File: src/rtl/seq_bin2bcd.sv
// Iterative double-dabble binary-to-BCD converter: one input bit per clock,
// start/busy/done handshake, saturates to all nines when the value cannot be shown.
module seq_bin2bcd #(
    parameter int BIN_W  = 27,
    parameter int DIGITS = 8
) (
    input  logic                  clk,
    input  logic                  rst,
    input  logic                  start,
    input  logic [BIN_W-1:0]      bin,
    output logic                  busy,
    output logic                  done,
    output logic [4*DIGITS-1:0]   bcd,
    output logic                  ovf
);

    localparam int BCD_W = 4 * DIGITS;
    // Wide enough for both the input and 10^DIGITS, so the overflow compare never truncates.
    localparam int CMP_W = ((BIN_W > BCD_W + 1) ? BIN_W : BCD_W + 1) + 1;
    localparam int CNT_W = (BIN_W > 1) ? $clog2(BIN_W) : 1;

    function automatic logic [CMP_W-1:0] pow10(input int n);
        logic [CMP_W-1:0] r;
        r = CMP_W'(1);
        for (int i = 0; i < n; i++) begin
            r = (r << 3) + (r << 1);
        end
        return r;
    endfunction

    localparam logic [CMP_W-1:0] LIMIT = pow10(DIGITS);

    // Add 3 to every nibble that is 5 or more; each nibble is adjusted on its own.
    function automatic logic [BCD_W-1:0] add3_all(input logic [BCD_W-1:0] s);
        logic [BCD_W-1:0] r;
        logic [3:0]       nib;
        r = s;
        for (int d = 0; d < DIGITS; d++) begin
            nib = s[4*d +: 4];
            if (nib >= 4'd5) begin
                nib = nib + 4'd3;
            end
            r[4*d +: 4] = nib;
        end
        return r;
    endfunction

    function automatic logic [BCD_W-1:0] saturate(input logic [BCD_W-1:0] s, input logic sat);
        return sat ? {DIGITS{4'h9}} : s;
    endfunction

    typedef enum logic [1:0] {IDLE, SHIFT, LOAD} state_t;

    state_t           state;
    state_t           state_nxt;
    logic             accept;
    logic             shift_en;
    logic             load_en;

    logic [BIN_W-1:0] shreg;
    logic [BCD_W-1:0] scratch;
    logic             sat;
    logic [CNT_W-1:0] cnt;

    logic [BCD_W+BIN_W-1:0] step_cat;
    logic                   sat_in;

    always_ff @(posedge clk or posedge rst) begin
        if (rst) begin
            state <= IDLE;
        end else begin
            state <= state_nxt;
        end
    end

    always_comb begin
        state_nxt = state;
        case (state)
            IDLE:    if (start) state_nxt = SHIFT;
            SHIFT:   if (cnt == '0) state_nxt = LOAD;
            LOAD:    state_nxt = IDLE;
            default: state_nxt = IDLE;
        endcase
    end

    always_comb begin
        busy     = (state != IDLE);
        accept   = (state == IDLE) && start;
        shift_en = (state == SHIFT);
        load_en  = (state == LOAD);
    end

    always_comb begin
        step_cat = {add3_all(scratch), shreg} << 1;
        sat_in   = (CMP_W'(bin) >= LIMIT);
    end

    // Datapath: shift register, scratch digits, bit counter and the held result.
    always_ff @(posedge clk or posedge rst) begin
        if (rst) begin
            shreg   <= '0;
            scratch <= '0;
            sat     <= 1'b0;
            cnt     <= '0;
            bcd     <= '0;
            ovf     <= 1'b0;
            done    <= 1'b0;
        end else begin
            done <= load_en;
            if (accept) begin
                shreg   <= bin;
                scratch <= '0;
                sat     <= sat_in;
                cnt     <= CNT_W'(BIN_W - 1);
            end else if (shift_en) begin
                scratch <= step_cat[BCD_W+BIN_W-1 -: BCD_W];
                shreg   <= step_cat[BIN_W-1:0];
                cnt     <= cnt - 1'b1;
            end
            if (load_en) begin
                bcd <= saturate(scratch, sat);
                ovf <= sat;
            end
        end
    end

endmodule

File: config.mk
export PLATFORM = asap7
export DESIGN_NAME = seq_bin2bcd
export DESIGN_NICKNAME = d
export VERILOG_FILES = /design/src/rtl/seq_bin2bcd.sv
export SDC_FILE = /design/constraint.sdc
export NUM_CORES = 1
export LEC_CHECK = 0
export BUFFER_PORTS_ARGS = -buffer_cell BUFx4_ASAP7_75t_R
export CAP_MARGIN = 25
export CORE_MARGIN = 3
export CORE_UTILIZATION = 53
export CORNER = TC
export CTS_CLUSTER_DIAMETER = 15
export DETAILED_ROUTE_END_ITERATION = 8
export GPL_ROUTABILITY_DRIVEN = 0
export GPL_TIMING_DRIVEN = 0
export PLACE_DENSITY = 0.76
export REMOVE_ABC_BUFFERS = 1
export SLEW_MARGIN = 20
export SYNTH_ARGS = -nofsm -noshare
export SYNTH_HDL_FRONTEND = slang
export SYNTH_SLANG_ARGS = --single-unit
File: constraint.sdc
# times in ps, capacitances in fF
create_clock -name clk -period 280 [get_ports clk]
set_clock_uncertainty 15 [all_clocks]
set_input_delay 28 -clock clk [delete_from_list [all_inputs] [get_ports clk]]
set_output_delay 28 -clock clk [all_outputs]
set_load 3 [all_outputs]
==> results.py, run 1 <==
metrics = {
    "status": {
        "outcome": "finished, final reports clean",
    },
    "pwr": {
        "p_leak_nw": 69.9,
        "p_per_area_mw_per_mm2": 19800,
        "ir_drop_mv": 6.15,
        "power.total_mw": 1.85,
    },
    "floorplanning": {
        "rows": 42,
        "die_area_um2": 319,
        "start_util": 0.557,
        "ioPinCount": 65,
        "core_um2": 133,
        "die-width_um": 17.8,
        "die_h_um": 17.8,
    },
    "drt": {
        "dr.pass1.iters": 4,
        "drcViolationCount": 0,
        "via_count": 5494,
        "drtIter0Drc": 174,
        "wl_mm": 1.63,
        "wl_per_cell_um": 2.03,
        "vias_per_cell": 6.83,
        "ant_nets": 0,
    },
    "sta": {
        "post-route-min-period_ps": 269,
        "hold_viol": 0,
        "holdWs_ps": 2.57,
        "rsz0062_at_grt": "false",
        "min_period_over_period": 0.962,
        "tightest_slew_ps": 159,
        "setup_viol": 0,
        "drv_slew": 0,
        "slew_headroom": 0.504,
        "fmax_mhz": 3710,
    },
    "placed_design": {
        "dpl.hpwl_mm": 1.06,
        "place_area_um2": 86.4,
        "numPortBuffers": 64,
    },
    "clocking": {
        "cts_buffers": 9,
        "root_buffer": "BUFx4",
        "clkTransAtPathRegs_ps": 29,
        "clock_latency_ps": 67,
        "cts.htree.levels": 3,
        "cts_tree": "done",
        "cts.path.max_buffers": 2,
        "cts_sinks": 101,
    },
    "finish": {
        "final_cell_mix": "DFFASRHQNx1 (101), TIEHIx1 (101), INVx1 (85)",
        "post-route-util": 0.698,
        "syn_to_final_growth_pct": 25.3,
        "fin_nets": 746,
        "antenna_cells": 0,
        "drive_gt1_frac": 0.292,
        "fin_area_um2": 93.2,
    },
    "grt": {
        "grt_pass1_vias": 5045,
        "grt_pass1_wl_mm": 2.60,
        "grt_overflow": 0,
        "grt_max_degree": 50,
        "grt_usage": 0.0617,
    },
    "setup_path": {
        "worstPathRequired_ps": 313,
        "max_stage_delay_ps": 63,
        "r2r_slack_ps": 11,
        "worstPathCellList": "BUFx6f > INVx5 > OAI21x1 > BUFx6f > BUFx6f > AO221x1",
        "cp_top_family": "buffers and inverters",
        "end_kind": "register",
        "critPathKind": "register to register",
        "cp-start-kind": "register",
        "path_buf_inv": 4,
        "cp.arrival_ps": 303,
        "worstPathMaxFanout": 43,
        "timing.critical_path.mode_cell": "BUFx6f",
        "slowest_stage": "DFFASRHQNx1",
    },
    "logic_synthesis": {
        "netlist_instances": 507,
        "synthArstFlopShare": 1.00,
        "synth-seq-cells": 101,
        "ys_seq_area_frac": 0.515,
        "netlist_area_um2": 74.4,
        "ys_types": 33,
        "synth.yosys.warnings": 1,
        "avgSynthCellArea_um2": 0.147,
        "synthFlopType": "DFFASRHQNx1",
    },
    "min_path": {
        "hold_class": "input port to register",
    },
    "run": {
        "cap_violations": 0,
    },
}
worst min-delay path, cell delays in order:
cell and delay (ps):
BUFx2 15, BUFx4 24, AO32x1 19, AO21x1 17
final timing paths:
| kind | from | cells past startpoint | end |
|---|---|---|---|
| worst min register to register | bcd[9]$_DFFE_PP0P_ | 1 | bcd[9]$_DFFE_PP0P_ |
| worst min-delay path | bin[6] | 4 | shreg[6]$_DFFE_PP0P_ |
| max in group asynchronous | rst | 5 | scratch[14]$_DFFE_PP0P_ |
| worst max register to register | state[0]$_DFFE_PP0P_ | 6 | shreg[1]$_DFFE_PP0P_ |
| worst max-delay path | state[0]$_DFFE_PP0P_ | 6 | shreg[1]$_DFFE_PP0P_ |
| min in group asynchronous | rst | 5 | cnt[0]$_DFFE_PP0P_ |
layout make-up:
| type | count | area (um2) |
|---|---|---|
| tap | 84 | 2.45 |
| clock inverter | 3 | 0.233 |
| timing repair buffer | 131 | 13.2 |
| tie | 101 | 4.42 |
| inverter | 91 | 4.20 |
| fill | 680 | 40.3 |
| multi-input combinational | 281 | 29.1 |
| clock buffer | 12 | 1.37 |
| sequential | 101 | 38.3 |
flip-flops by register name, indices dropped and copies added (netlist names):
signal / flops
bcd: 32
cnt: 5
done: 1
ovf: 1
sat: 1
scratch: 32
shreg: 27
state: 2
synthesized netlist by cell type, drive strengths merged (7+ instances only):
cell type / n / share of area
DFFASRHQN: 101 / 0.51
INV: 91 / 0.054
AO21: 70 / 0.084
BUF: 35 / 0.042
AO32: 33 / 0.052
OR3: 27 / 0.032
AND3: 24 / 0.030
NAND2: 23 / 0.029
OA21: 20 / 0.027
OAI21: 20 / 0.031
AND4: 11 / 0.015
XNOR2: 10 / 0.022
NOR2: 9 / 0.011
AOI21: 8 / 0.013
OA211: 7 / 0.011
OAI22: 7 / 0.014
metrics by stage:
step | TNS, ps | instances | worst slack, ps
2_1_floorplan | -12763 | 572 | -134
3_3_place_gp | -30608 | 720 | -219
3_5_place_dp | -4918 | 728 | -113
4_1_cts | 0 | 787 | 2.29
5_1_grt | 0 | 804 | 2.63
6_report | 0 | 804 | 10.7
layer usage:
metal  track usage  vias to the layer above  share of wire  routed length [um]
M3           0.122                      405           0.50                 809
M6               0                        0              0                   0
M1               -                     2046              -                   -
M7               0                        -              0                   0
M5          0.0215                        0          0.037                  61
M4          0.0220                       52           0.13                 210
M2           0.136                     2991           0.34                 551
report_power, final:
part / switching [mW] / internal (mW) / total [mW] / leakage, nW
clock network: 0.139 / 0.0932 / 0.232 / 1.94
logic: 0.432 / 0.482 / 0.914 / 52.1
registers: 0.143 / 0.559 / 0.703 / 15.9
timing repair:
item / CTS / global route
pin swaps: 1 / 4
endpoints found under the hold margin: 130 / 2
setup buffers: 9 / 14
hold buffers: 34 / 2
resized for setup: 9 / 0
endpoints found under the setup margin: 102 / 27
cloned: 1 / 1
logic make-up (layout without fill, tap and decap cells):
family	after synthesis	after routing	synth area share
AO/OA/AOI/OAI	169	169	0.241
XOR/XNOR	12	12	0.0261
buffers and inverters	126	237	0.0968
flip-flops	101	101	0.515
other	1	101	0.000588
AND/OR/NAND/NOR	98	100	0.121
Power figures use the tool's default switching activity.
==> run 2: changes to the inputs <==
Settings changed: BUFFER_PORTS_ARGS -buffer_cell BUFx4_ASAP7_75t_R to -buffer_cell BUFx2_ASAP7_75t_R.
==> run 2 against run 1 <==
  * Cell count increased by 2.1%
  * Non-clock buffer count is 15 higher
  * Maximum frequency decreased by 1.8%
  * Register-to-register slack worse by 5 ps
  * Worst setup slack worse by 4.8 ps
  * Die area is the same
  * Wire length is 5.9% higher
  * Sequential share of layout area up 0.32 points
  * Clock power increased by 7%
  * Total power is 0.88% lower
  * Sequential cell count unchanged
  * First-iteration DRC count fell by 6.3%
==> results.py, run 2 (synthesis gave the netlist of run 1 again) <==
metrics = {
    "sta": {
        "hold_viol": 0,
        "holdWs_ps": 4.05,
        "drv_slew": 0,
        "setup_viol": 0,
        "fmax_mhz": 3650,
        "slew_headroom": 0.685,
        "min_period_over_period": 0.979,
        "post-route-min-period_ps": 274,
        "tightest_slew_ps": 101,
    },
    "setup_path": {
        "critPathKind": "register to primary output",
        "r2r_slack_ps": 6,
        "cp_top_family": "buffers and inverters",
        "r2r_end": "bcd[3]$_DFFE_PP0P_",
        "slowest_stage": "DFFASRHQNx1",
        "cp-start-kind": "register",
        "rr_worst_depth": 7,
        "worstPathMaxFanout": 9,
        "path_buf_inv": 3,
        "worstPathRequired_ps": 237,
        "end_kind": "primary output",
        "max_stage_delay_ps": 69,
        "worstPathCellList": "BUFx6f > BUFx6f > NAND2x1 > BUFx2",
        "cp.arrival_ps": 231,
        "r2r-start": "state[1]$_DFFE_PP0P_",
        "timing.critical_path.mode_cell": "BUFx6f",
    },
    "finish": {
        "fillers": 672,
        "syn_to_final_growth_pct": 24.4,
        "final_cell_mix": "BUFx2 (126), DFFASRHQNx1 (101), TIEHIx1 (101)",
        "post-route-util": 0.693,
        "fin_area_um2": 92.5,
        "antenna_cells": 0,
        "stdcell_count": 821,
        "fin_nets": 763,
        "drive_gt1_frac": 0.309,
        "final-seq-area_um2": 38.3,
        "layout_commonest_cell": "BUFx2",
        "reg_top3": "bcd (32), scratch (32), shreg (27)",
        "multi_input_area_um2": 29.2,
    },
    "grt": {
        "grt_max_degree": 45,
        "grt_pass1_vias": 5215,
        "grt_pass1_wl_mm": 2.71,
        "grt_overflow": 0,
        "grt_usage": 0.0646,
    },
    "pwr": {
        "ir_drop_mv": 6.52,
        "p_sw_uw": 720,
        "power.total_mw": 1.83,
        "p_leak_nw": 66.0,
        "comb_power_share": 0.478,
        "swShare": 0.393,
        "clockPowerShare": 0.136,
        "internal_power_mw": 1.11,
        "p_per_area_mw_per_mm2": 19800,
        "pwr-share-seq": 0.386,
    },
    "min_path": {
        "hold_depth": 4,
        "hold_class": "input port to register",
        "holdPathEnd": "shreg[26]$_DFFE_PP0P_",
        "hp-start": "bin[26]",
    },
    "drt": {
        "wl_mm": 1.73,
        "vias_per_cell": 6.99,
        "drtIter0Drc": 163,
        "wl_per_cell_um": 2.11,
        "drcViolationCount": 0,
        "via_count": 5737,
        "ant_nets": 0,
        "dr.pass1.iters": 4,
    },
    "placed_design": {
        "dpl.cell_count": 729,
        "dpl.hpwl_mm": 1.07,
        "numPortBuffers": 64,
        "place_area_um2": 84.6,
    },
    "floorplanning": {
        "rows": 42,
        "core_um2": 133,
        "start_util": 0.557,
        "die-width_um": 17.8,
        "die_area_um2": 319,
        "die_h_um": 17.8,
        "ioPinCount": 65,
    },
    "status": {
        "outcome": "finished, final reports clean",
    },
    "clocking": {
        "clock_latency_ps": 67,
        "cts_sinks": 101,
        "cts_buffers": 9,
        "cts_tree": "done",
        "cts.path.max_buffers": 2,
        "root_buffer": "BUFx4",
        "clkTransAtPathRegs_ps": 29,
        "cts.htree.levels": 3,
    },
    "run": {
        "cap_violations": 0,
    },
}
-- run 2: worst max path at each step --
stage,end,startpoint,cells after the start
final,busy,state[1]$_DFFE_PP0P_,4
after global routing,busy,state[1]$_DFFE_PP0P_,4
after CTS,shreg[3]$_DFFE_PP0P_,state[0]$_DFFE_PP0P_,5
after global placement,bcd[20]$_DFFE_PP0P_,state[1]$_DFFE_PP0P_,5
after floorplan,bcd[0]$_DFFE_PP0P_,state[1]$_DFFE_PP0P_,5
after detailed placement,bcd[4]$_DFFE_PP0P_,state[1]$_DFFE_PP0P_,7
-- run 2: cell type report --
class / count / area share
Multi-Input combinational cell: 281 / 0.315
Tie cell: 101 / 0.0477
Timing Repair inverter: 2 / 0.00158
Clock buffer: 13 / 0.0173
Clock inverter: 2 / 0.00173
Tap cell: 84 / 0.0265
Timing Repair Buffer: 146 / 0.130
Sequential cell: 101 / 0.414
Inverter: 91 / 0.0455
-- run 2: worst min-delay path: stages --
cell     delay (ps)
BUFx2            15
BUFx2            20
BUFx2            19
AO221x1          23
-- run 2: metrics by stage --
stage               setup TNS, ps  setup slack, ps
floorplan                  -12763             -134
global placement           -29846             -219
detailed placement          -5676             -137
CTS                             0            0.355
global route               -0.938           -0.938
finish                          0             5.88
-- run 2: power by group through the flow --
stage	clock [mW]	sequential, mW	combinational (mW)
after detailed placement	0	0.730	0.797
after floorplan	0	0.708	0.674
after global routing	0.262	0.718	0.917
after global placement	0	0.729	0.765
after CTS	0.250	0.704	0.864
final	0.249	0.707	0.876
-- run 2: metal layers --
metal	global-route usage	part of all wire	vias up	routed length, um
M3	0.130	0.50	485	858
M5	0.0207	0.036	0	62
M1	-	-	2080	-
M7	0	0	-	0
M6	0	0	0	0
M2	0.142	0.33	3115	564
M4	0.0217	0.14	57	244
-- run 2: timing repair --
action                                  in CTS  in global routing
endpoints found under the setup margin     102                 30
hold endpoints to repair                    86                  0
gates resized for setup                      9                  2
hold buffers                                61                  0
pin swaps                                    2                  1
gates cloned                                 3                  1
setup buffers                               10                  2
==> run 3: changes to the inputs <==
Settings changed: PLACE_DENSITY 0.76 to 0.77.
==> run 3 against run 2 <==
  * The flow now finishes with violations (negative setup slack)
  * Maximum frequency down 3.6%
  * Cell count increased by 0.24%
  * Global-route usage is 0.071 points lower
  * Clock power rose by 6%
==> results.py, run 3 (synthesis gave the netlist of run 1 again) <==
metrics = {
    "finish": {
        "fin_nets": 764,
        "antenna_cells": 0,
        "final_cell_mix": "BUFx2 (123), DFFASRHQNx1 (101), TIEHIx1 (101)",
        "syn_to_final_growth_pct": 25.0,
        "reg_top3": "bcd (32), scratch (32), shreg (27)",
        "drive_gt1_frac": 0.311,
        "post-route-util": 0.697,
        "layout_commonest_cell": "BUFx2",
    },
    "clocking": {
        "clock_latency_ps": 67,
        "root_buffer": "BUFx4",
        "cts_sinks": 101,
        "cts.htree.levels": 3,
        "cts_buffers": 9,
        "cts_tree": "done",
        "cts.path.max_buffers": 2,
        "clkTransAtPathRegs_ps": 29,
    },
    "sta": {
        "slew_headroom": 0.523,
        "rsz0062_at_grt": "true",
        "min_period_over_period": 1.02,
        "fmax_mhz": 3520,
        "hold_viol": 0,
        "timing.final.ws_setup_ps": -4.27,
        "tightest_slew_ps": 153,
        "setup_tns_ps": -5.23,
        "drv_slew": 0,
        "post-route-min-period_ps": 284,
        "setup_viol": 2,
    },
    "floorplanning": {
        "rows": 42,
        "die_h_um": 17.8,
        "core_um2": 133,
        "die_area_um2": 319,
        "start_util": 0.557,
        "die-width_um": 17.8,
        "ioPinCount": 65,
    },
    "setup_path": {
        "max_stage_delay_ps": 74,
        "worstPathCellList": "BUFx6f > CKINVDCx10 > NAND2x2 > OR3x1 > AO21x1",
        "cp.arrival_ps": 319,
        "worstPathRequired_ps": 315,
        "critPathKind": "register to register",
        "crit_start": "state[0]$_DFFE_PP0P_",
        "cp-start-kind": "register",
        "worstPathMaxFanout": 43,
        "slowest_stage": "NAND2x2",
        "r2r-start": "state[0]$_DFFE_PP0P_",
        "end_kind": "register",
    },
    "pwr": {
        "ir_drop_mv": 6.63,
        "power.total_mw": 1.85,
        "p_per_area_mw_per_mm2": 19900,
        "p_leak_nw": 66.5,
    },
    "drt": {
        "drcViolationCount": 0,
        "wl_per_cell_um": 2.06,
        "vias_per_cell": 6.87,
        "dr.pass1.iters": 4,
        "drtIter0Drc": 215,
        "ant_nets": 0,
        "wl_mm": 1.69,
        "via_count": 5657,
    },
    "run": {
        "cap_violations": 0,
    },
    "grt": {
        "grt_overflow": 0,
        "grt_usage": 0.0639,
        "grt_pass1_wl_mm": 2.66,
        "grt_pass1_vias": 5151,
        "grt_max_degree": 44,
    },
    "min_path": {
        "hold_class": "input port to register",
        "hp-start": "start",
    },
    "status": {
        "violations": "negative setup slack",
        "outcome": "finished with violations",
    },
    "placed_design": {
        "dpl.hpwl_mm": 1.05,
        "numPortBuffers": 64,
    },
}
[run 3: where the power goes]
group	internal, mW	switching, mW
registers	0.559	0.146
logic	0.448	0.433
clock network	0.123	0.139
[run 3: critical path: cells and delay by family (launching register included)]
family	cells	cell delay, ps
AOI/OAI and AO/OA	1	18
and+or+nand+nor	2	107
DFF	1	67
buffers and inverters	2	38
[run 3: per-layer routing]
metal | vias up | track usage | part of all wire | wire, um
M1 | 2085 | - | - | -
M2 | 3084 | 0.139 | 0.33 | 554
M3 | 427 | 0.127 | 0.49 | 826
M4 | 61 | 0.0228 | 0.14 | 238
M5 | 0 | 0.0239 | 0.043 | 73
M6 | 0 | 0 | 0 | 0
M7 | - | 0 | 0 | 0
[run 3: metrics by stage]
step	hold slack, ps	cells	worst slack (ps)	instance area [um2]
floorplan	23.7	572	-134	75.6
global route	1.07	823	-2.07	93.0
global placement	40.5	720	-218	82.7
detailed placement	37.2	728	-106	84.3
finish	6.77	823	-4.27	93.0
CTS	0.631	819	1.35	92.4
[run 3: final timing paths]
path	to	slack, ps	cells after the start
worst min register to register	bcd[22]$_DFFE_PP0P_	40	1
worst min-delay path	shreg[22]$_DFFE_PP0P_	7	4
max in group asynchronous	shreg[23]$_DFFE_PP0P_	153	6
worst max-delay path	cnt[2]$_DFFE_PP0P_	-4	5
min in group asynchronous	scratch[10]$_DFFE_PP0P_	19	6
worst max register to register	cnt[2]$_DFFE_PP0P_	-4	5
[run 3: cell type report]
cell class | count | area [um2]
clock buffers | 14 | 1.82
clock inverters | 2 | 0.146
fillers | 637 | 40.5
inverters | 91 | 4.46
multi-input cells | 282 | 29.3
flip-flops and latches | 101 | 38.3
well taps | 84 | 2.45
tie cells | 101 | 4.42
repair buffers | 147 | 12.1
repair inverters | 1 | 0.0875
[run 3: timing repair]
action                                  CTS  global route
hold buffers                             58             2
endpoints found under the setup margin  101            26
pin swaps                                 3             1
setup buffers                            13             3
resized for setup                        10             6
cloned                                    4             0
endpoints found under the hold margin    62             3
